Note: the PDK is modified. The flow below ran on ASAP7 with modified .lib files, in which the cells' delays, pin capacitances and power were randomly rescaled. The results are therefore not those of the original ASAP7. The other PDK files (.lef, .gds, wire RC) are unchanged.

### config.mk
export PLATFORM = asap7
export DESIGN_NAME = any1_wb_dnsize
export DESIGN_NICKNAME = d
export VERILOG_FILES = /design/src/rtl/any1_wb_dnsize.sv
export SDC_FILE = /design/constraint.sdc
export NUM_CORES = 1
export LEC_CHECK = 0
export ABC_AREA = 0
export BUFFER_PORTS_ARGS = -buffer_cell BUFx2_ASAP7_75t_R
export CAP_MARGIN = 20
export CORE_ASPECT_RATIO = 1.75
export CORE_MARGIN = 2.5
export CORE_UTILIZATION = 54
export CORNER = WC
export CTS_CLUSTER_DIAMETER = 30
export DETAILED_ROUTE_END_ITERATION = 10
export GPL_ROUTABILITY_DRIVEN = 0
export PLACE_DENSITY_LB_ADDON = 0.15
export SYNTH_ARGS = -nofsm -noshare
export SYNTH_HDL_FRONTEND = slang
export SYNTH_SLANG_ARGS = --single-unit
export WC_NLDM_LIB_FILES = /design/modified/asap7sc7p5t_AO_RVT_SS_nldm_211120.lib /design/modified/asap7sc7p5t_INVBUF_RVT_SS_nldm_220122.lib /design/modified/asap7sc7p5t_OA_RVT_SS_nldm_211120.lib /design/modified/asap7sc7p5t_SIMPLE_RVT_SS_nldm_211120.lib /design/modified/asap7sc7p5t_SEQ_RVT_SS_nldm_220123.lib
### constraint.sdc
# times in ps, capacitances in fF
create_clock -name clk_i -period 2280 [get_ports clk_i]
set_input_delay 228 -clock clk_i [delete_from_list [all_inputs] [get_ports clk_i]]
set_output_delay 228 -clock clk_i [all_outputs]
set_load 2 [all_outputs]
### src/rtl/any1_wb_dnsize.sv
// any1_wb_dnsize: 128-bit to 32-bit Wishbone classic-cycle downsizing bridge.
//
// Each 128-bit request is split into one 32-bit beat for each byte-lane group k (0..3)
// that has any select bit set. Beats are issued in ascending k. Read data is reassembled
// into the matching 128-bit lanes. The request then gets exactly one s_ack_o or s_err_o pulse.
// A watchdog aborts a beat that stalls for TIMEOUT cycles. Setting TIMEOUT to 0 disables it.
//
// Ports:
//   clk_i, rst_i              clock, asynchronous active-high reset
//   s_cyc_i .. s_dat_i        128-bit slave-side request from the MPU
//   s_ack_o, s_err_o, s_dat_o completion and error pulses, read data (all registered)
//   m_cyc_o .. m_dat_o        32-bit master-side beat (all registered)
//   m_ack_i, m_err_i, m_dat_i beat response from the peripheral interconnect
module any1_wb_dnsize #(
    parameter int unsigned TIMEOUT = 255
) (
    input  logic         clk_i,
    input  logic         rst_i,
    input  logic         s_cyc_i,
    input  logic         s_stb_i,
    input  logic         s_we_i,
    input  logic [15:0]  s_sel_i,
    input  logic [31:0]  s_adr_i,
    input  logic [127:0] s_dat_i,
    output logic         s_ack_o,
    output logic         s_err_o,
    output logic [127:0] s_dat_o,
    output logic         m_cyc_o,
    output logic         m_stb_o,
    output logic         m_we_o,
    output logic [3:0]   m_sel_o,
    output logic [31:0]  m_adr_o,
    output logic [31:0]  m_dat_o,
    input  logic         m_ack_i,
    input  logic         m_err_i,
    input  logic [31:0]  m_dat_i
);

    localparam int unsigned CntW = (TIMEOUT == 0) ? 1 : $clog2(TIMEOUT + 1);

    typedef enum logic [2:0] {StIdle, StBeat, StAck, StErr, StWait} state_e;

    state_e         state_q, state_d;
    logic [27:0]    adr_q, adr_d;
    logic [15:0]    sel_q, sel_d;
    logic [127:0]   dat_q, dat_d;
    logic [127:0]   buf_q, buf_d;
    logic [1:0]     k_q, k_d;
    logic [CntW-1:0] cnt_q, cnt_d;
    logic           s_ack_q, s_ack_d;
    logic           s_err_q, s_err_d;
    logic [127:0]   s_dat_q, s_dat_d;
    logic           m_cyc_q, m_cyc_d;
    logic           m_stb_q, m_stb_d;
    logic           m_we_q, m_we_d;
    logic [3:0]     m_sel_q, m_sel_d;
    logic [31:0]    m_adr_q, m_adr_d;
    logic [31:0]    m_dat_q, m_dat_d;

    logic [2:0]     grp_first, grp_next;
    logic [127:0]   buf_upd;
    logic           timeout_hit;

    // Address bits [3:0] select nothing: beats are addressed by lane group.
    logic unused_adr;
    assign unused_adr = ^s_adr_i[3:0];

    // Lowest active lane group at or above start; 4 means none remain.
    function automatic logic [2:0] next_grp(input logic [15:0] sel, input logic [2:0] start);
        logic [2:0] res;
        res = 3'd4;
        for (int j = 3; j >= 0; j--) begin
            if (j >= int'(start) && sel[4*j +: 4] != 4'h0) begin
                res = 3'(j);
            end
        end
        return res;
    endfunction

    always_comb begin
        grp_first = next_grp(s_sel_i, 3'd0);
        grp_next  = next_grp(sel_q, {1'b0, k_q} + 3'd1);

        buf_upd = buf_q;
        buf_upd[{k_q, 5'd0} +: 32] = m_dat_i;

        // Fires at the end of the TIMEOUT-th stalled BEAT cycle.
        timeout_hit = (TIMEOUT != 0) && (cnt_q == CntW'(TIMEOUT - 1));

        state_d = state_q;
        adr_d   = adr_q;
        sel_d   = sel_q;
        dat_d   = dat_q;
        buf_d   = buf_q;
        k_d     = k_q;
        cnt_d   = cnt_q;
        s_ack_d = 1'b0;
        s_err_d = 1'b0;
        s_dat_d = s_dat_q;
        m_cyc_d = m_cyc_q;
        m_stb_d = m_stb_q;
        m_we_d  = m_we_q;
        m_sel_d = m_sel_q;
        m_adr_d = m_adr_q;
        m_dat_d = m_dat_q;

        unique case (state_q)
            StIdle: begin
                if (s_cyc_i && s_stb_i) begin
                    adr_d  = s_adr_i[31:4];
                    sel_d  = s_sel_i;
                    dat_d  = s_dat_i;
                    buf_d  = '0;
                    m_we_d = s_we_i;
                    if (grp_first[2]) begin
                        // Empty select: complete at once; a read returns all zeros.
                        s_ack_d = 1'b1;
                        if (!s_we_i) begin
                            s_dat_d = '0;
                        end
                        state_d = StAck;
                    end else begin
                        k_d     = grp_first[1:0];
                        m_cyc_d = 1'b1;
                        m_stb_d = 1'b1;
                        m_sel_d = s_sel_i[{grp_first[1:0], 2'b00} +: 4];
                        m_adr_d = {s_adr_i[31:4], grp_first[1:0], 2'b00};
                        m_dat_d = s_dat_i[{grp_first[1:0], 5'd0} +: 32];
                        cnt_d   = '0;
                        state_d = StBeat;
                    end
                end
            end
            StBeat: begin
                if (!s_cyc_i) begin
                    // Master abandoned the cycle: drop silently, no ack or error.
                    m_cyc_d = 1'b0;
                    m_stb_d = 1'b0;
                    state_d = StIdle;
                end else if (m_err_i || (!m_ack_i && timeout_hit)) begin
                    m_cyc_d = 1'b0;
                    m_stb_d = 1'b0;
                    s_err_d = 1'b1;
                    state_d = StErr;
                end else if (m_ack_i) begin
                    cnt_d = '0;
                    if (!m_we_q) begin
                        buf_d = buf_upd;
                    end
                    if (!grp_next[2]) begin
                        k_d     = grp_next[1:0];
                        m_sel_d = sel_q[{grp_next[1:0], 2'b00} +: 4];
                        m_adr_d = {adr_q, grp_next[1:0], 2'b00};
                        m_dat_d = dat_q[{grp_next[1:0], 5'd0} +: 32];
                    end else begin
                        m_cyc_d = 1'b0;
                        m_stb_d = 1'b0;
                        s_ack_d = 1'b1;
                        if (!m_we_q) begin
                            s_dat_d = buf_upd;
                        end
                        state_d = StAck;
                    end
                end else if (cnt_q != {CntW{1'b1}}) begin
                    cnt_d = cnt_q + CntW'(1);
                end
            end
            StAck:   state_d = StWait;
            StErr:   state_d = StWait;
            // Hold off until the strobe drops so a held request is not taken twice.
            StWait: begin
                if (!s_stb_i) begin
                    state_d = StIdle;
                end
            end
            default: state_d = StIdle;
        endcase
    end

    always_ff @(posedge clk_i or posedge rst_i) begin
        if (rst_i) begin
            state_q <= StIdle;
            adr_q   <= '0;
            sel_q   <= '0;
            dat_q   <= '0;
            buf_q   <= '0;
            k_q     <= '0;
            cnt_q   <= '0;
            s_ack_q <= 1'b0;
            s_err_q <= 1'b0;
            s_dat_q <= '0;
            m_cyc_q <= 1'b0;
            m_stb_q <= 1'b0;
            m_we_q  <= 1'b0;
            m_sel_q <= '0;
            m_adr_q <= '0;
            m_dat_q <= '0;
        end else begin
            state_q <= state_d;
            adr_q   <= adr_d;
            sel_q   <= sel_d;
            dat_q   <= dat_d;
            buf_q   <= buf_d;
            k_q     <= k_d;
            cnt_q   <= cnt_d;
            s_ack_q <= s_ack_d;
            s_err_q <= s_err_d;
            s_dat_q <= s_dat_d;
            m_cyc_q <= m_cyc_d;
            m_stb_q <= m_stb_d;
            m_we_q  <= m_we_d;
            m_sel_q <= m_sel_d;
            m_adr_q <= m_adr_d;
            m_dat_q <= m_dat_d;
        end
    end

    assign s_ack_o = s_ack_q;
    assign s_err_o = s_err_q;
    assign s_dat_o = s_dat_q;
    assign m_cyc_o = m_cyc_q;
    assign m_stb_o = m_stb_q;
    assign m_we_o  = m_we_q;
    assign m_sel_o = m_sel_q;
    assign m_adr_o = m_adr_q;
    assign m_dat_o = m_dat_q;

endmodule

### asap7_excerpts/config.mk
# Excerpt of asap7/config.mk
# The design's config.mk overrides what is set with ?=.
export DONT_USE_CELLS          = *x1p*_ASAP7* *xp*_ASAP7*
export DONT_USE_CELLS          += SDF* ICG*
export MIN_ROUTING_LAYER       ?= M2
export MIN_CLK_ROUTING_LAYER   ?= M4
export MAX_ROUTING_LAYER       ?= M7
### asap7_excerpts/tech.lef
# Excerpt of asap7/lef/asap7_tech_1x_201209.lef
LAYER M1
  TYPE ROUTING ;
  DIRECTION VERTICAL ;
  PITCH 0.036 ;
  WIDTH 0.018 ;
END M1
LAYER M2
  TYPE ROUTING ;
  DIRECTION HORIZONTAL ;
  WIDTH 0.018 ;
  PITCH 0.045 0.036 ;
END M2
LAYER M3
  TYPE ROUTING ;
  DIRECTION VERTICAL ;
  PITCH 0.036 ;
  WIDTH 0.018 ;
END M3
LAYER M4
  TYPE ROUTING ;
  DIRECTION HORIZONTAL ;
  PITCH 0.048 ;
  WIDTH 0.024 ;
END M4
LAYER M5
  TYPE ROUTING ;
  DIRECTION VERTICAL ;
  PITCH 0.048 ;
  WIDTH 0.024 ;
END M5
LAYER M6
  TYPE ROUTING ;
  DIRECTION HORIZONTAL ;
  PITCH 0.064 ;
  WIDTH 0.032 ;
END M6
LAYER M7
  TYPE ROUTING ;
  DIRECTION VERTICAL ;
  PITCH 0.064 ;
  WIDTH 0.032 ;
  TYPE ROUTING ;
  DIRECTION VERTICAL ;
END M7
# Excerpt of asap7/lef/asap7sc7p5t_28_R_1x_220121a.lef
SITE asap7sc7p5t
  CLASS CORE ;
  SIZE 0.054 BY 0.270 ;
END asap7sc7p5t
### asap7_excerpts/setRC.tcl
# Excerpt of asap7/setRC.tcl
# Resistance in kohm and capacitance in fF, per um of wire. Final timing uses extracted values instead.
set_layer_rc -layer M2 -resistance 4.62311E-02 -capacitance 1.84542E-01
set_layer_rc -layer M3 -resistance 3.63251E-02 -capacitance 1.53955E-01
set_layer_rc -layer M4 -resistance 2.03083E-02 -capacitance 1.89434E-01
set_layer_rc -layer M5 -resistance 1.93005E-02 -capacitance 1.71593E-01
set_layer_rc -layer M6 -resistance 1.18619E-02 -capacitance 1.76146E-01
set_layer_rc -layer M7 -resistance 1.25311E-02 -capacitance 1.47030E-01
set_wire_rc -signal -resistance 3.23151E-02 -capacitance 1.73323E-01
set_wire_rc -clock -resistance 5.13971E-02 -capacitance 1.44549E-01
### asap7_excerpts/modified/cells.lib
/* modified .lib (not the original values) */
/* Excerpt of the modified library that the flow read. It holds, for a selection of cell families,
   the type with the most instances after synthesis (run 1). It also covers part of the worst setup
   path after synthesis (run 1). Delay tables are given for some arcs of that path, cut to the rows
   and columns near its slews and loads. Of an arc's conditions, only those that set its delay on
   the path are kept. Further tables are examples, with their first few index points only. Units and
   nominal conditions, the same in each file, are given once. Other cells, attributes and tables are
   omitted. */
/* /design/modified/asap7sc7p5t_AO_RVT_SS_nldm_211120.lib (modified) */
library (asap7sc7p5t_AO_RVT_SS_nldm_211120) {
  delay_model : table_lookup;
  capacitive_load_unit (1,ff);
  leakage_power_unit : "1pW";
  time_unit : "1ps";
  voltage_unit : "1V";
  nom_voltage : 0.63;
  lu_table_template (delay_template_7x7_x1) {
    variable_1 : input_net_transition;
    variable_2 : total_output_net_capacitance;
  }
  cell (AO21x1_ASAP7_75t_R) {
    area : 0.08748;
    leakage_power () {
      value : 1898.73;
    }
    pin (Y) {
      direction : output;
      function : "(A1 * A2) + (B)";
      max_capacitance : 46.08;
    }
    pin (A1) {
      direction : input;
      capacitance : 0.41675;
      rise_capacitance : 0.41675;
      fall_capacitance : 0.410719;
    }
    pin (A2) {
      direction : input;
      capacitance : 0.427884;
      rise_capacitance : 0.427691;
      fall_capacitance : 0.427884;
    }
    pin (B) {
      direction : input;
      capacitance : 0.428604;
      rise_capacitance : 0.425526;
      fall_capacitance : 0.428604;
    }
  }
  cell (AO22x1_ASAP7_75t_R) {
    area : 0.13122;
    pin (Y) {
      direction : output;
      function : "(A1 * A2) + (B1 * B2)";
      max_capacitance : 46.08;
      timing () {
        related_pin : "B2";
        timing_sense : positive_unate;
        timing_type : combinational;
        when : "(!A1 * A2 * B1)";
        cell_fall (delay_template_7x7_x1) {
          index_1 ("10, 20");
          index_2 ("0.72, 1.44");
          values ( \
            "29.7742, 33.7681", \
            "31.8774, 35.8514" \
          );
        }
      }
    }
    pin (A1) {
      direction : input;
      capacitance : 0.281406;
      rise_capacitance : 0.281406;
      fall_capacitance : 0.280274;
    }
    pin (A2) {
      direction : input;
      capacitance : 0.30835;
      rise_capacitance : 0.306426;
      fall_capacitance : 0.30835;
    }
    pin (B1) {
      direction : input;
      capacitance : 0.299546;
      rise_capacitance : 0.299546;
      fall_capacitance : 0.295671;
    }
    pin (B2) {
      direction : input;
      capacitance : 0.320259;
      rise_capacitance : 0.320259;
      fall_capacitance : 0.32011;
    }
  }
}
/* /design/modified/asap7sc7p5t_INVBUF_RVT_SS_nldm_220122.lib (modified) */
library (asap7sc7p5t_INVBUF_RVT_SS_nldm_211120) {
  lu_table_template (delay_template_7x7_x1) {
    variable_1 : input_net_transition;
    variable_2 : total_output_net_capacitance;
  }
  cell (BUFx12f_ASAP7_75t_R) {
    area : 0.26244;
    pin (Y) {
      direction : output;
      function : "A";
      max_capacitance : 368.64;
      timing () {
        related_pin : "A";
        timing_sense : positive_unate;
        timing_type : combinational;
        cell_fall (delay_template_7x7_x1) {
          index_1 ("10, 20, 40, 80");
          index_2 ("5.76, 11.52, 23.04");
          values ( \
            "31.8732, 36.2112, 43.5454", \
            "36.3241, 40.6751, 47.9296", \
            "44.8815, 49.3324, 56.633", \
            "57.3343, 62.024, 69.679" \
          );
        }
      }
    }
    pin (A) {
      direction : input;
      capacitance : 1.58833;
      rise_capacitance : 1.58833;
      fall_capacitance : 1.58762;
    }
  }
  cell (BUFx2_ASAP7_75t_R) {
    area : 0.0729;
    leakage_power () {
      value : 2187.64;
    }
    pin (Y) {
      direction : output;
      function : "A";
      max_capacitance : 92.16;
    }
    pin (A) {
      direction : input;
      capacitance : 0.369745;
      rise_capacitance : 0.369745;
      fall_capacitance : 0.369654;
    }
  }
  cell (INVx1_ASAP7_75t_R) {
    area : 0.04374;
    leakage_power () {
      value : 1117.31;
    }
    pin (Y) {
      direction : output;
      function : "!A";
      max_capacitance : 46.08;
      timing () {
        related_pin : "A";
        timing_sense : negative_unate;
        timing_type : combinational;
        cell_rise (delay_template_7x7_x1) {
          index_1 ("5, 10");
          index_2 ("0.72, 1.44, 2.88");
          values ( \
            "12.122, 17.8404, 29.132", \
            "14.2807, 20.0386, 31.3431" \
          );
        }
      }
    }
    pin (A) {
      direction : input;
      capacitance : 0.515102;
      rise_capacitance : 0.515102;
      fall_capacitance : 0.51452;
    }
  }
}
/* /design/modified/asap7sc7p5t_OA_RVT_SS_nldm_211120.lib (modified) */
library (asap7sc7p5t_OA_RVT_SS_nldm_211120) {
  lu_table_template (delay_template_7x7_x1) {
    variable_1 : input_net_transition;
    variable_2 : total_output_net_capacitance;
  }
  power_lut_template (power_template_7x7_x1) {
    variable_1 : input_transition_time;
    variable_2 : total_output_net_capacitance;
  }
  cell (OA211x2_ASAP7_75t_R) {
    area : 0.11664;
    pin (Y) {
      direction : output;
      function : "(A1 * B * C) + (A2 * B * C)";
      max_capacitance : 92.16;
      timing () {
        related_pin : "C";
        timing_sense : positive_unate;
        timing_type : combinational;
        when : "(A1 * A2 * B)";
        cell_fall (delay_template_7x7_x1) {
          index_1 ("10, 20, 40");
          index_2 ("1.44, 2.88");
          values ( \
            "43.2358, 48.0099", \
            "45.7944, 50.5764", \
            "51.4357, 56.1909" \
          );
        }
      }
    }
    pin (A1) {
      direction : input;
      capacitance : 0.36654;
      rise_capacitance : 0.364544;
      fall_capacitance : 0.36654;
    }
    pin (A2) {
      direction : input;
      capacitance : 0.389936;
      rise_capacitance : 0.389936;
      fall_capacitance : 0.389572;
    }
    pin (B) {
      direction : input;
      capacitance : 0.295603;
      rise_capacitance : 0.295603;
      fall_capacitance : 0.291547;
    }
    pin (C) {
      direction : input;
      capacitance : 0.303876;
      rise_capacitance : 0.303876;
      fall_capacitance : 0.298298;
    }
  }
  cell (OA21x2_ASAP7_75t_R) {
    area : 0.10206;
    leakage_power () {
      value : 2645.42;
    }
    pin (Y) {
      direction : output;
      function : "(A1 * B) + (A2 * B)";
      max_capacitance : 92.16;
      internal_power () {
        related_pin : "B";
        when : "(!A1 * A2)";
        rise_power (power_template_7x7_x1) {
          index_1 ("5, 10, 20");
          index_2 ("1.44, 2.88, 5.76");
          values ( \
            "0.155549, 0.162382, 0.168749", \
            "0.153373, 0.159965, 0.166441", \
            "0.149697, 0.155667, 0.162134" \
          );
        }
      }
    }
    pin (A1) {
      direction : input;
      capacitance : 0.415534;
      rise_capacitance : 0.411748;
      fall_capacitance : 0.415534;
    }
    pin (A2) {
      direction : input;
      capacitance : 0.439768;
      rise_capacitance : 0.439768;
      fall_capacitance : 0.439137;
    }
    pin (B) {
      direction : input;
      capacitance : 0.430602;
      rise_capacitance : 0.430602;
      fall_capacitance : 0.425693;
    }
  }
}
/* /design/modified/asap7sc7p5t_SIMPLE_RVT_SS_nldm_211120.lib (modified) */
library (asap7sc7p5t_SIMPLE_RVT_SS_nldm_211120) {
  lu_table_template (delay_template_7x7_x1) {
    variable_1 : input_net_transition;
    variable_2 : total_output_net_capacitance;
  }
  power_lut_template (power_template_7x7_x1) {
    variable_1 : input_transition_time;
    variable_2 : total_output_net_capacitance;
  }
  cell (AND2x2_ASAP7_75t_R) {
    area : 0.08748;
    leakage_power () {
      value : 2213.29;
    }
    pin (Y) {
      direction : output;
      function : "(A * B)";
      max_capacitance : 92.16;
      timing () {
        related_pin : "A";
        timing_sense : positive_unate;
        timing_type : combinational;
        cell_rise (delay_template_7x7_x1) {
          index_1 ("5, 10");
          index_2 ("1.44, 2.88, 5.76");
          values ( \
            "21.8153, 26.1895, 33.8939", \
            "22.9147, 27.2867, 34.9964" \
          );
        }
      }
    }
    pin (A) {
      direction : input;
      capacitance : 0.349047;
      rise_capacitance : 0.349047;
      fall_capacitance : 0.34098;
    }
    pin (B) {
      direction : input;
      capacitance : 0.382503;
      rise_capacitance : 0.382113;
      fall_capacitance : 0.382503;
    }
  }
  cell (NAND2x1_ASAP7_75t_R) {
    area : 0.08748;
    leakage_power () {
      value : 1662.44;
    }
    pin (Y) {
      direction : output;
      function : "(!A) + (!B)";
      max_capacitance : 46.08;
      internal_power () {
        related_pin : "B";
        rise_power (power_template_7x7_x1) {
          index_1 ("5, 10");
          index_2 ("0.72, 1.44, 2.88");
          values ( \
            "0.167221, 0.172451, 0.176256", \
            "0.160353, 0.166902, 0.171438" \
          );
        }
      }
    }
    pin (A) {
      direction : input;
      capacitance : 0.887903;
      rise_capacitance : 0.887903;
      fall_capacitance : 0.856723;
    }
    pin (B) {
      direction : input;
      capacitance : 0.887466;
      rise_capacitance : 0.887378;
      fall_capacitance : 0.887466;
    }
  }
  cell (NAND3x2_ASAP7_75t_R) {
    area : 0.2916;
    pin (Y) {
      direction : output;
      function : "(!A) + (!B) + (!C)";
      max_capacitance : 92.16;
      timing () {
        related_pin : "C";
        timing_sense : negative_unate;
        timing_type : combinational;
        cell_rise (delay_template_7x7_x1) {
          index_1 ("20, 40, 80");
          index_2 ("1.44, 2.88, 5.76");
          values ( \
            "18.1755, 21.7147, 28.3867", \
            "23.4243, 26.8734, 33.6014", \
            "31.9593, 36.4344, 44.1442" \
          );
        }
      }
    }
    pin (A) {
      direction : input;
      capacitance : 2.36855;
      rise_capacitance : 2.36562;
      fall_capacitance : 2.36855;
    }
    pin (B) {
      direction : input;
      capacitance : 2.3129;
      rise_capacitance : 2.3129;
      fall_capacitance : 2.22942;
    }
    pin (C) {
      direction : input;
      capacitance : 2.11802;
      rise_capacitance : 2.11802;
      fall_capacitance : 2.01939;
    }
  }
  cell (NOR2x1_ASAP7_75t_R) {
    area : 0.08748;
    leakage_power () {
      value : 1555.41;
    }
    pin (Y) {
      direction : output;
      function : "(!A * !B)";
      max_capacitance : 46.08;
    }
    pin (A) {
      direction : input;
      capacitance : 1.01542;
      rise_capacitance : 0.986139;
      fall_capacitance : 1.01542;
    }
    pin (B) {
      direction : input;
      capacitance : 1.03211;
      rise_capacitance : 1.03211;
      fall_capacitance : 1.03025;
    }
  }
  cell (NOR3x2_ASAP7_75t_R) {
    area : 0.2916;
    pin (Y) {
      direction : output;
      function : "(!A * !B * !C)";
      max_capacitance : 92.16;
      timing () {
        related_pin : "C";
        timing_sense : negative_unate;
        timing_type : combinational;
        cell_fall (delay_template_7x7_x1) {
          index_1 ("20, 40");
          index_2 ("1.44, 2.88");
          values ( \
            "20.201, 23.8711", \
            "27.3085, 31.1896" \
          );
        }
      }
    }
    pin (A) {
      direction : input;
      capacitance : 2.70372;
      rise_capacitance : 2.70372;
      fall_capacitance : 2.69531;
    }
    pin (B) {
      direction : input;
      capacitance : 2.63173;
      rise_capacitance : 2.56069;
      fall_capacitance : 2.63173;
    }
    pin (C) {
      direction : input;
      capacitance : 2.41943;
      rise_capacitance : 2.32688;
      fall_capacitance : 2.41943;
    }
  }
  cell (OR3x1_ASAP7_75t_R) {
    area : 0.08748;
    leakage_power () {
      value : 2379.45;
    }
    pin (Y) {
      direction : output;
      function : "(A) + (B) + (C)";
      max_capacitance : 46.08;
    }
    pin (A) {
      direction : input;
      capacitance : 0.505245;
      rise_capacitance : 0.505245;
      fall_capacitance : 0.504564;
    }
    pin (B) {
      direction : input;
      capacitance : 0.470031;
      rise_capacitance : 0.463964;
      fall_capacitance : 0.470031;
    }
    pin (C) {
      direction : input;
      capacitance : 0.47051;
      rise_capacitance : 0.462291;
      fall_capacitance : 0.47051;
    }
  }
  cell (OR5x1_ASAP7_75t_R) {
    area : 0.11664;
    pin (Y) {
      direction : output;
      function : "(A) + (B) + (C) + (D) + (E)";
      max_capacitance : 46.08;
      timing () {
        related_pin : "E";
        timing_sense : positive_unate;
        timing_type : combinational;
        cell_fall (delay_template_7x7_x1) {
          index_1 ("20, 40, 80");
          index_2 ("2.88, 5.76");
          values ( \
            "80.0147, 95.7365", \
            "82.7197, 98.4222", \
            "87.1592, 102.891" \
          );
        }
      }
    }
    pin (A) {
      direction : input;
      capacitance : 0.444413;
      rise_capacitance : 0.444413;
      fall_capacitance : 0.442498;
    }
    pin (B) {
      direction : input;
      capacitance : 0.39996;
      rise_capacitance : 0.394223;
      fall_capacitance : 0.39996;
    }
    pin (C) {
      direction : input;
      capacitance : 0.398538;
      rise_capacitance : 0.39107;
      fall_capacitance : 0.398538;
    }
    pin (D) {
      direction : input;
      capacitance : 0.399716;
      rise_capacitance : 0.390919;
      fall_capacitance : 0.399716;
    }
    pin (E) {
      direction : input;
      capacitance : 0.433936;
      rise_capacitance : 0.424229;
      fall_capacitance : 0.433936;
    }
  }
  cell (TIEHIx1_ASAP7_75t_R) {
    area : 0.04374;
    leakage_power () {
      value : 2.05391;
    }
    pin (H) {
      direction : output;
      function : "1";
    }
  }
  cell (XNOR2x2_ASAP7_75t_R) {
    area : 0.16038;
    leakage_power () {
      value : 5116.74;
    }
    pin (Y) {
      direction : output;
      function : "(A * B) + (!A * !B)";
      max_capacitance : 92.16;
      timing () {
        related_pin : "A";
        timing_sense : positive_unate;
        timing_type : combinational;
        when : "B";
        cell_rise (delay_template_7x7_x1) {
          index_1 ("5, 10, 20");
          index_2 ("1.44, 2.88");
          values ( \
            "26.7475, 31.6838", \
            "27.8575, 32.7955", \
            "30.0453, 34.9743" \
          );
        }
      }
    }
    pin (A) {
      direction : input;
      capacitance : 0.811972;
      rise_capacitance : 0.811239;
      fall_capacitance : 0.811972;
    }
    pin (B) {
      direction : input;
      capacitance : 0.772912;
      rise_capacitance : 0.772912;
      fall_capacitance : 0.696283;
    }
  }
}
/* /design/modified/asap7sc7p5t_SEQ_RVT_SS_nldm_220123.lib (modified) */
library (asap7sc7p5t_SEQ_RVT_SS_nldm_220123) {
  lu_table_template (delay_template_7x7) {
    variable_1 : input_net_transition;
    variable_2 : total_output_net_capacitance;
  }
  power_lut_template (passive_power_template_7x1) {
    variable_1 : input_transition_time;
  }
  cell (DFFASRHQNx1_ASAP7_75t_R) {
    area : 0.37908;
    leakage_power () {
      value : 5245.75;
    }
    pin (QN) {
      direction : output;
      function : "IQN";
      max_capacitance : 46.08;
      timing () {
        related_pin : "CLK";
        timing_sense : non_unate;
        timing_type : rising_edge;
        cell_rise (delay_template_7x7) {
          index_1 ("5, 10");
          index_2 ("0.72, 1.44");
          values ( \
            "78.4275, 86.8836", \
            "80.3432, 88.8145" \
          );
        }
      }
    }
    pin (CLK) {
      direction : input;
      capacitance : 0.312467;
      rise_capacitance : 0.312467;
      fall_capacitance : 0.312045;
      internal_power () {
        when : "(!D * !RESETN * !SETN * !QN)";
        rise_power (passive_power_template_7x1) {
          index_1 ("5, 10, 20");
          values ( \
            "0.137974, 0.136952, 0.135334" \
          );
        }
      }
    }
    pin (D) {
      direction : input;
      capacitance : 0.380024;
      rise_capacitance : 0.380024;
      fall_capacitance : 0.375619;
    }
    pin (RESETN) {
      direction : input;
      capacitance : 0.506898;
      rise_capacitance : 0.506898;
      fall_capacitance : 0.504768;
    }
    pin (SETN) {
      direction : input;
      capacitance : 0.739015;
      rise_capacitance : 0.739015;
      fall_capacitance : 0.738648;
    }
    ff (IQN,IQNN) {
      clear : "!SETN";
      clocked_on : "CLK";
      next_state : "!D";
      preset : "!RESETN";
    }
  }
}
The following results are with the modified .lib, not the original.
# [Use of the excerpt's cells after synthesis (run 1)]
[synth_cells_by_type] cell_type="DFFASRHQNx1" count=509 area_um2=192.952
[synth_cells_by_type] cell_type="NAND2x1" count=438 area_um2=38.316
[synth_cells_by_type] cell_type="BUFx2" count=401 area_um2=29.233
[synth_cells_by_type] cell_type="INVx1" count=374 area_um2=16.359
[synth_cells_by_type] cell_type="OA21x2" count=340 area_um2=34.700
[synth_cells_by_type] cell_type="AO21x1" count=203 area_um2=17.758
[synth_cells_by_type] cell_type="OA211x2" count=191 area_um2=22.278
[synth_cells_by_type] cell_type="AND2x2" count=49 area_um2=4.287
[synth_cells_by_type] cell_type="OR3x1" count=41 area_um2=3.587
[synth_cells_by_type] cell_type="AO22x1" count=33 area_um2=4.330
[synth_cells_by_type] cell_type="BUFx12f" count=16 area_um2=4.199
[synth_cells_by_type] cell_type="NOR2x1" count=11 area_um2=0.962
[synth_cells_by_type] cell_type="OR5x1" count=4 area_um2=0.467
[synth_cells_by_type] cell_type="XNOR2x2" count=2 area_um2=0.321
[synth_cells_by_type] cell_type="NAND3x2" count=1 area_um2=0.292
[synth_cells_by_type] cell_type="NOR3x2" count=1 area_um2=0.292
[synth_cells_by_type] cell_type="TIEHIx1" count=1 area_um2=0.044
[synth_cells_by_type] cell_type="other types (25)" count=635 area_um2=74.941
[synth_cells_by_type] cell_type="total" count=3250 area_um2=445.317

# [Worst setup path after synthesis (run 1), arc by arc]
# OpenSTA, ideal clock, no wires.
[synth_launch] kind="input port to flip-flop" input_arrival_ps=228.0
[synth_path_arcs] cell_type="OR4x1" arc="D -> Y" edges="fall -> fall" in_slew_ps=0.0 fanout=6 load_cap_fF=4.10 cell_delay_ps=69.0
[synth_path_arcs] cell_type="OR5x1" arc="E -> Y" edges="fall -> fall" in_slew_ps=48.5 fanout=4 load_cap_fF=3.18 cell_delay_ps=85.3
[synth_path_arcs] cell_type="NAND3x2" arc="C -> Y" edges="fall -> rise" in_slew_ps=45.1 fanout=3 load_cap_fF=3.24 cell_delay_ps=28.9
[synth_path_arcs] cell_type="NOR3x2" arc="C -> Y" edges="rise -> fall" in_slew_ps=33.4 fanout=3 load_cap_fF=2.33 cell_delay_ps=27.3
[synth_path_arcs] cell_type="BUFx12f" arc="A -> Y" edges="fall -> fall" in_slew_ps=28.5 fanout=10 load_cap_fF=5.05 cell_delay_ps=39.4
[synth_path_arcs] cell_type="BUFx6f" arc="A -> Y" edges="fall -> fall" in_slew_ps=15.6 fanout=10 load_cap_fF=2.96 cell_delay_ps=34.2
[synth_path_arcs] cell_type="OA211x2" arc="C -> Y" edges="fall -> fall" in_slew_ps=15.5 fanout=1 load_cap_fF=0.32 cell_delay_ps=40.9
[synth_path_arcs] cell_type="AO22x1" arc="B2 -> Y" edges="fall -> fall" in_slew_ps=14.3 fanout=1 load_cap_fF=0.82 cell_delay_ps=31.2
[synth_path_arcs] cell_type="BUFx6f" arc="A -> Y" edges="fall -> fall" in_slew_ps=14.8 fanout=1 load_cap_fF=0.38 cell_delay_ps=30.1
[synth_path_end] arrival_ps=614.5 required_ps=2268.5 setup_slack_ps=1654.1

The following results are with the modified .lib, not the original.
==> results of run 1 <==
==> cells in the mapped netlist, drive strengths merged <==
cell type / count
AO31: 1
AO22: 33
AND4: 11
AOI22: 5
OA222: 3
OR2: 8
OA33: 1
INV: 376
OA221: 1
NOR2: 15
AND3: 11
OR5: 4
AO32: 162
NAND2: 438
AND2: 49
NOR3: 1
NAND3: 4
TIELO: 1
XOR2: 1
OA21: 340
TIEHI: 1
OA22: 4
OR3: 41
AO221: 34
OAI21: 3
OAI22: 1
XNOR2: 2
BUF: 746
AOI21: 42
OR4: 7
OA211: 191
AND5: 1
DFFASRHQN: 509
AO21: 203
==> cells by family after synthesis <==
logic type / count (synthesis) / share of synthesized area
other: 2 / 0.000196
flip-flops: 509 / 0.433
AND/OR/NAND/NOR: 590 / 0.119
XOR/XNOR: 3 / 0.00108
buffers and inverters: 1122 / 0.198
AO/OA/AOI/OAI: 1024 / 0.249
==> power groups by stage <==
stage          combinational (W)  sequential, W  clock (W)
2_1_floorplan           0.000615       0.000268          0
3_3_place_gp            0.000547       0.000274          0
3_5_place_dp            0.000553       0.000276          0
4_1_cts                 0.000555       0.000274   0.000137
5_1_grt                 0.000583       0.000279   0.000143
6_report                0.000553       0.000274   0.000135
==> cell type report <==
| cell class | instances | area [sq um] |
|---|---|---|
| clock buffers | 43 | 11.4 |
| clock inverters | 10 | 0.729 |
| fillers | 4296 | 361 |
| inverters | 376 | 16.6 |
| multi-input cells | 1617 | 164 |
| flip-flops and latches | 509 | 193 |
| well taps | 278 | 8.11 |
| tie cells | 511 | 22.4 |
| repair buffers | 449 | 35.6 |
==> stage by stage <==
stage	total power (W)	instance area, sq um	utilization
floorplan	0.000883	468	-
global placement	0.000821	440	0.541
detailed placement	0.000829	440	0.541
CTS	0.000965	452	0.556
global route	0.00100	452	0.556
finish	0.000962	452	0.556
==> flip-flops by register name (all words and copies together), names as in the netlist, 3 cells and up <==
name / cells
buf_q: 128
dat_q: 128
s_dat_o: 128
m_dat_o: 32
m_adr_o: 29
adr_q: 28
sel_q: 16
cnt_q: 8
m_sel_o: 4
state_q: 3
==> per-layer routing <==
metal  vias up  GRT usage
M1       10400          -
M2       16500      0.235
M3        2195      0.209
M4         224     0.0508
M5           0     0.0249
M6           0          0
M7           -          0
==> worst register-to-register path: stages, from the launching register on <==
cell and delay (ps):
DFFASRHQNx1 118, OR5x1 78, OR5x1 82, AOI21x1 42
OR4x1 34, BUFx6f 81, BUFx6f 155, OA21x2 114
==> worst min path at each step <==
stage / to / slack [ps] / depth (start not counted)
after floorplan: cnt_q[7]$_DFFE_PP0P_ / 80 / 1
after global placement: cnt_q[7]$_DFFE_PP0P_ / 85 / 1
after detailed placement: cnt_q[7]$_DFFE_PP0P_ / 87 / 1
after CTS: dat_q[124]$_DFFE_PP0P_ / 68 / 2
after global routing: adr_q[18]$_DFFE_PP0P_ / 64 / 2
final: dat_q[101]$_DFFE_PP0P_ / 78 / 2
==> key figures, run 1 <==
Critical path
  • CP Cell Sequence: BUFx6f -> INVx2 -> BUFx6f -> BUFx2
  • Crit path from: k_q[0]$_DFFE_PP0P_
  • Critical path's top delay family: buffers and inverters
  • Element type at the critical path end: output port
  • FF-to-FF Start: cnt_q[5]$_DFFE_PP0P_
  • Critical Path Fanout Max: 35
  • FF-to-FF End: s_dat_o[121]$_DFFE_PP0P_
  • Worst Setup Start Kind: flop
  • Slowest-stage cell, CP: DFFASRHQNx1
  • R2R cell count: 7
  • Buffers and inverters on the worst path: 4
  • Critical Path AT: 552 ps
  • R2r setup slk: 1536 ps
  • CP peak stage delay: 124 ps
  • Setup CP Type: reg2out
  • Worst path most repeated cell: BUFx6f
  • WP depth: 4
  • Required time of the critical path: 2052 ps
  • Worst setup path end: m_adr_o[2]

Power and ir drop
  • VDD IR-drop max: 1030 uV
  • Reg power frac: 0.284
  • Power Density: 2130 nW/um^2
  • Clock power frac: 0.140
  • Comb pwr share: 0.575
  • Leak Pwr: 5160 nW
  • Switching part of the total: 0.391
  • Internal power: 0.000581 W
  • Sw Pwr: 0.000376 W

Clock network
  • Clk sinks: 509
  • Skew-Pair Late Insertion Delay: 177 ps
  • Root Buffer: BUFx8
  • Hold_buf cts: 0
  • # H-tree levels: 1
  • Clock slew at reported path FFs: 29 ps
  • Post-CTS setup buffers: 0
  • PostCTS Resize Cnt: 0
  • CTS max path bufs: 3
  • Num CTS Buffers: 30
  • CTS tree: done

Global route
  • Largest net degree at the start of global routing: 156
  • Tot GR Track Use: 0.106
  • Vias in the first global route: 26,200
  • First-pass GRT wire length: 15.6 mm
  • Gr ovfl total: 0

Synth
  • Yosys top cell by area: DFFASRHQNx1
  • Synth unique cells: 42
  • Post-synth top area share: 0.433
  • Seq cells post-synth: 509
  • Post-Syn Area: 445 sq um
  • Sequential share of the synthesized area: 0.433
  • Synth Area per Inst: 0.137 sq um
  • Syn Inst Count: 3,250
  • Ys Warns: 1
  • Synth top area cells: DFFASRHQNx1 43%, NAND2x1 8.6%, OA21x2 7.8%, BUFx2 6.6%, BUFx6f 5.1%

STA
  • Final period utilization: 0.342
  • Max Clk Rate: 1280 MHz
  • Clk_skew: 17.4 ps
  • Fin Setup TNS: 0 ps
  • Final Hold Vio Count: 0
  • Final Max Tran Viols: 0
  • Slew headroom: 0.0402
  • Hold_ws: 78.0 ps
  • RSZ-0062 raised after global routing: false
  • Tmin final: 780 ps
  • Final setup viols: 0
  • Least-Margin Pin Slew: 307 ps
  • Final worst slack: 1500 ps

Final layout
  • Commonest cells after routing, fill and taps aside: 509 x DFFASRHQNx1, 509 x TIEHIx1, 438 x NAND2x1
  • Final nets: 3,709
  • Finished Layout Cells: 3,793
  • Area Growth Syn to Fin: 1.47%
  • Share of cells above drive strength 1: 0.317
  • Antenna cells: 0

Floorplan
  • Io pins: 416
  • Full die area: 1150 sq um
  • Starting Density: 0.548
  • Rows: 139
  • Core ar.: 813 sq um
  • Die Ht: 43.0 um
  • Die Wd: 26.7 um

Route
  • Antenna-violating nets left: 0
  • WL M3: 5.03 mm
  • Routed WL per cell: 2.79 um
  • M4 Wirelength: 1.66 mm
  • Top sig layer: M5
  • Routed WL: 10.6 mm
  • Routed vias: 29,300
  • Via density: 7.72
  • Drt first-iter violations: 999
  • DRT Pass-1 Iters: 4
  • DRC Markers: 0
  • WL M2: 3.52 mm

Placed design
  • Post-Place Cells: 3,740
  • Placement Setup Slack: 1477 ps
  • Port Buffer Count: 409
  • DP HPWL: 7.07 mm

Hold path
  • Min-delay worst type: in2reg
  • Min-delay src: s_dat_i[101]

Run
  • Max Cap Viol: 0

Outcome
  • Status: finished, final reports clean
Power figures use the tool's default switching activity.
==> run 2: changes to the inputs <==
Clock period 2280 ps to 675 ps, I/O delays scaled along.
The following results are with the modified .lib, not the original.
==> key figures, run 2 (synthesis results as in run 1) <==
Outcome
  • Status: finished, final reports clean

Floorplan
  • Die Wd: 26.7 um (unchanged)
  • Io pins: 416 (unchanged)
  • Starting Density: 0.548 (unchanged)
  • Core ar.: 813 sq um (unchanged)
  • Die Ht: 43.0 um (unchanged)
  • Rows: 139 (unchanged)
  • Full die area: 1150 sq um (unchanged)

Clock network
  • Post-CTS setup buffers: 0 (unchanged)
  • Clk sinks: 509 (unchanged)
  • # H-tree levels: 1 (unchanged)
  • CTS max path bufs: 3 (unchanged)
  • Skew-Pair Late Insertion Delay: 180 ps (+3 ps)
  • CTS tree: done
  • Root Buffer: BUFx8
  • Clock slew at reported path FFs: 27 ps (-2 ps)
  • Num CTS Buffers: 31 (+3.3%)

STA
  • Clk_skew: 17.5 ps (+0.110 ps)
  • Final period utilization: 0.969
  • Least-Margin Pin Slew: 264 ps (-42.7 ps)
  • Tmin final: 654 ps
  • Max Clk Rate: 1530 MHz
  • Final setup viols: 0 (unchanged)
  • Final Max Tran Viols: 0 (unchanged)
  • Slew headroom: 0.174 (+0.133)
  • Fin Setup TNS: 0 ps (unchanged)
  • Final Hold Vio Count: 0 (unchanged)
  • Final worst slack: 21.1 ps (-1479 ps)
  • RSZ-0062 raised after global routing: false

Placed design
  • DP HPWL: 7.33 mm (+3.7%)
  • Port Buffer Count: 409 (unchanged)
  • Placement Setup Slack: 67.6 ps (-1410 ps)

Final layout
  • Share of cells above drive strength 1: 0.429 (+0.113)
  • Commonest cells after routing, fill and taps aside: 1,066 x BUFx2, 509 x DFFASRHQNx1, 509 x TIEHIx1
  • Area Growth Syn to Fin: 13.6%
  • Area of the multi-input gates: 164 sq um (unchanged)
  • Reg area: 193 sq um (unchanged)
  • Antenna cells: 0 (unchanged)
  • Commonest non-fill, non-tap cell in the layout: BUFx2
  • Final nets: 4,399 (+19%)
  • Fillcell total: 4,138 (-3.7%)

Route
  • Antenna-violating nets left: 0 (unchanged)
  • WL M2: 3.62 mm (+2.9%)
  • Routed WL per cell: 2.53 um (-9.4%)
  • DRC Markers: 0 (unchanged)
  • Via density: 7.30 (-5.4%)
  • M4 Wirelength: 1.76 mm (+5.6%)
  • Routed vias: 32,800 (+12%)
  • DRT Pass-1 Iters: 4 (unchanged)
  • WL M3: 5.63 mm (+12%)
  • Drt first-iter violations: 1,006 (+0.70%)
  • Top sig layer: M5
  • Routed WL: 11.3 mm (+7.2%)

Critical path
  • Critical Path Fanout Max: 23 (-34%)
  • Worst Setup Start Kind: flop
  • Critical Path AT: 795 ps (+243 ps)
  • Required time of the critical path: 816 ps (-1236 ps)
  • Setup CP Type: reg2reg
  • Element type at the critical path end: flop
  • R2R cell count: 8 (+1)

Run
  • Max Cap Viol: 0 (unchanged)

Power and ir drop
  • Leak Pwr: 6080 nW (+18%)
  • Power Density: 6830 nW/um^2 (+220%)
  • VDD IR-drop max: 4060 uV (+300%)

Global route
  • Largest net degree at the start of global routing: 105 (-33%)
  • Tot GR Track Use: 0.114 (+0.00857)
  • Gr ovfl total: 0 (unchanged)
  • First-pass GRT wire length: 17.0 mm (+9.3%)
  • Vias in the first global route: 29,800 (+14%)

Hold path
  • Min-delay worst type: in2reg
  • Hold depth: 5 (+3)
==> run 2: cell count changes in the layout (fill, tap and decap cells not counted) <==
cell	delta
INVx4	-2
BUFx6f	+35
CKINVDCx5p33	+1
INVx2	+2
BUFx8	+4
INVx3	+1
BUFx16f	+2
INVx13	+1
CKINVDCx8	+1
INVx8	-1
BUFx2	+652
BUFx12f	-2
==> run 2: worst max-delay path, cell delays in order (launching register included) <==
cell and delay (ps):
DFFASRHQNx1 119, OR5x1 78, OR5x1 82, AOI21x1 41, OR3x1 86, AO21x1 63, BUFx6f 65, AO32x1 38
BUFx2 32
==> run 2: through the flow <==
stage / hold slack (ps) / util / cell area (sq um) / total power [W] / std cells
CTS: 0.0864 / 0.622 / 505 / 0.00345 / 4482
detailed placement: 86.0 / 0.548 / 445 / 0.00283 / 3775
floorplan: 80.1 / - / 468 / 0.00296 / 3759
finish: 13.0 / 0.623 / 506 / 0.00345 / 4487
global route: 0.190 / 0.623 / 506 / 0.00360 / 4487
global placement: 85.8 / 0.548 / 445 / 0.00280 / 3775
==> run 2: path summary, 6_finish.rpt <==
| kind | startpoint | to | slack, ps |
|---|---|---|---|
| setup / recovery | cnt_q[5]$_DFFE_PP0P_ | buf_q[86]$_DFFE_PP0P_ | 21 |
| hold / removal | s_sel_i[3] | m_sel_o[3]$_DFFE_PP0P_ | 13 |
| min in group asynchronous | rst_i | s_dat_o[82]$_DFFE_PP0P_ | 24 |
| setup reg to reg | cnt_q[5]$_DFFE_PP0P_ | buf_q[86]$_DFFE_PP0P_ | 21 |
| max in group asynchronous | rst_i | buf_q[2]$_DFFE_PP0P_ | 394 |
| hold reg to reg | cnt_q[7]$_DFFE_PP0P_ | cnt_q[7]$_DFFE_PP0P_ | 87 |
==> run 2: final cells by class <==
class / count / area share
Inverter: 376 / 0.0329
Multi-Input combinational cell: 1617 / 0.324
Clock buffer: 45 / 0.0226
Sequential cell: 509 / 0.381
Clock inverter: 13 / 0.00274
Timing Repair Buffer: 1138 / 0.176
Tap cell: 278 / 0.0160
Tie cell: 511 / 0.0442
==> run 2: per-layer routing <==
metal | GRT usage | vias up
M3 | 0.240 | 2685
M6 | 0 | 0
M2 | 0.249 | 18000
M7 | 0 | -
M1 | - | 11800
M4 | 0.0458 | 276
M5 | 0.0217 | 0
==> run 2: power breakdown <==
part	switching (W)	total [W]	internal, W
clock	0.000205	0.000464	0.000259
sequential	0.000195	0.000923	0.000727
combinational	0.000931	0.00207	0.00113
total	0.00133	0.00345	0.00212
==> run 2: what timing repair did <==
item / in CTS / in global routing
endpoints found under the setup margin: 0 / 0
hold buffers: 649 / 3
hold endpoints to repair: 574 / 4
==> run 3: changes to the inputs <==
Settings changed: BUFFER_PORTS_ARGS -buffer_cell BUFx2_ASAP7_75t_R to -buffer_cell BUFx4_ASAP7_75t_R, CORE_UTILIZATION 54 to 57.
Clock period 675 ps to 640 ps, I/O delays scaled along.
The following results are with the modified .lib, not the original.
==> key figures, run 3 (synthesis results as in run 1) <==
Global route
  • Largest net degree at the start of global routing: 103 (-1.9%)
  • Tot GR Track Use: 0.120 (+0.00585)
  • Vias in the first global route: 29,900 (+0.30%)
  • First-pass GRT wire length: 17.1 mm (+0.35%)
  • Layer with the highest usage: M2
  • M4 Resource Use GR: 0.0464 (+0.000585)
  • Grt M3 use: 0.254 (+0.0143)
  • Gr ovfl total: 0 (unchanged)
  • M2 global-route usage: 0.265 (+0.0162)

Clock network
  • Post-CTS setup buffers: 0 (unchanged)
  • Hold_buf cts: 610 (-6.0%)
  • CTS max path bufs: 3 (unchanged)
  • Skew-Pair Late Insertion Delay: 175 ps (-4 ps)
  • # H-tree levels: 1 (unchanged)
  • CTS tree: done
  • Clk sinks: 509 (unchanged)
  • Clock slew at reported path FFs: 32 ps (+5 ps)
  • Num CTS Buffers: 30 (-3.2%)
  • PostCTS Resize Cnt: 0
  • Root Buffer: BUFx8

STA
  • Least-Margin Pin Slew: 311 ps (+46.6 ps)
  • Final Hold Vio Count: 0 (unchanged)
  • RSZ-0062 raised after global routing: false
  • Fin Setup TNS: 0 ps (unchanged)
  • Final Max Tran Viols: 0 (unchanged)
  • Max Clk Rate: 1660 MHz
  • Clk_skew: 17.9 ps (+0.368 ps)
  • Final setup viols: 0 (unchanged)
  • Slew headroom: 0.0281 (-0.146)
  • Final worst slack: 36.2 ps (+15.1 ps)
  • Final period utilization: 0.943
  • Tmin final: 604 ps

Critical path
  • Critical Path Fanout Max: 33 (+43%)
  • R2r setup slk: 49 ps (+28 ps)
  • Setup CP Type: reg2out
  • Critical Path AT: 540 ps (-255 ps)
  • Worst Setup Start Kind: flop
  • Element type at the critical path end: output port
  • Required time of the critical path: 576 ps (-240 ps)

Placed design
  • DP HPWL: 7.35 mm (+0.19%)
  • Placement Setup Slack: 66.1 ps (-1.47 ps)
  • Port Buffer Count: 409 (unchanged)

Floorplan
  • Die Wd: 26.1 um (-2.2%)
  • Core ar.: 773 sq um (-4.8%)
  • Die Ht: 42.0 um (-2.4%)
  • Starting Density: 0.576 (+0.0279)
  • Io pins: 416 (unchanged)
  • Full die area: 1100 sq um (-4.5%)
  • Rows: 136 (-2.2%)

Power and ir drop
  • VDD IR-drop max: 3680 uV (-9.5%)
  • Power Density: 7200 nW/um^2 (+5.5%)
  • Leak Pwr: 6370 nW (+4.7%)

Final layout
  • Commonest non-fill, non-tap cell in the layout: BUFx2
  • Antenna cells: 0 (unchanged)
  • Share of cells above drive strength 1: 0.426 (-0.00300)
  • Fillcell total: 3,674 (-11%)
  • Commonest cells after routing, fill and taps aside: 635 x BUFx2, 509 x DFFASRHQNx1, 509 x TIEHIx1
  • Final nets: 4,378 (-0.48%)
  • Area Growth Syn to Fin: 15.8%

Hold path
  • Min-delay worst type: in2async

Run
  • Max Cap Viol: 0 (unchanged)

Route
  • Routed WL per cell: 2.57 um (+1.8%)
  • Drt first-iter violations: 1,104 (+9.7%)
  • Routed WL: 11.5 mm (+1.2%)
  • Antenna-violating nets left: 0 (unchanged)
  • Via density: 7.39 (+1.2%)
  • DRC Markers: 0 (unchanged)
  • Routed vias: 32,900 (+0.56%)
  • DRT Pass-1 Iters: 4 (unchanged)

Outcome
  • Status: finished, final reports clean
## run 3: changes by cell type in the layout (fill, tap and decap cells not counted), moves of 3 or more
cell   before  now
BUFx2    1066  635
INVx3       5    2
BUFx4       0  409
INVx2       8   13
BUFx8      11    7
## run 3: power by group
part           internal [W]  leakage [nW]  switching, W  total, W
Combinational       0.00127          4450      0.000977   0.00225
Sequential         0.000767          1610      0.000208  0.000976
Clock              0.000270           306      0.000215  0.000485
## run 3: worst paths after layout
kind | start | endpoint | depth (start not counted)
min in group clk_i | s_dat_i[20] | m_dat_o[20]$_DFFE_PP0P_ | 5
max reg2reg | cnt_q[5]$_DFFE_PP0P_ | m_sel_o[1]$_DFFE_PP0P_ | 8
max | k_q[0]$_DFFE_PP0P_ | m_adr_o[2] | 4
min | rst_i | buf_q[89]$_DFFE_PP0P_ | 4
max in group asynchronous | rst_i | buf_q[0]$_DFFE_PP0P_ | 5
min reg2reg | cnt_q[7]$_DFFE_PP0P_ | cnt_q[7]$_DFFE_PP0P_ | 1
## run 3: routing by layer
| metal | vias to the layer above | part of all wire | routed length (um) |
|---|---|---|---|
| M5 | 0 | 0.023 | 259 |
| M1 | 11700 | - | - |
| M6 | 0 | 0 | 0 |
| M4 | 244 | 0.17 | 1900 |
| M2 | 18100 | 0.30 | 3490 |
| M7 | - | 0 | 0 |
| M3 | 2883 | 0.51 | 5840 |
## run 3: critical path, stage by stage, from the launching register on
cell	delay, ps
DFFASRHQNx1	127
BUFx6f	69
INVx2	26
BUFx6f	62
BUFx4	75
## run 3: final cells by class
cell class,instances,area [sq um],share of cell area
Tap cell,272,7.93,0.0154
Clock inverter,15,1.34,0.00260
Inverter,376,16.7,0.0323
Tie cell,511,22.4,0.0433
Clock buffer,41,11.2,0.0217
Timing Repair Buffer,1118,99.0,0.192
Sequential cell,509,193,0.374
Multi-Input combinational cell,1617,164,0.318
## run 3: per-stage QoR
stage	utilization	power [W]	instances	instance area, sq um	hold slack, ps
final	0.667	0.00371	4459	516	2.99
after global routing	0.667	0.00386	4459	516	0.220
after CTS	0.665	0.00370	4437	514	0.0518
after detailed placement	0.591	0.00307	3771	457	85.9
after global placement	0.591	0.00304	3771	457	85.3
after floorplan	-	0.00313	3759	468	80.1
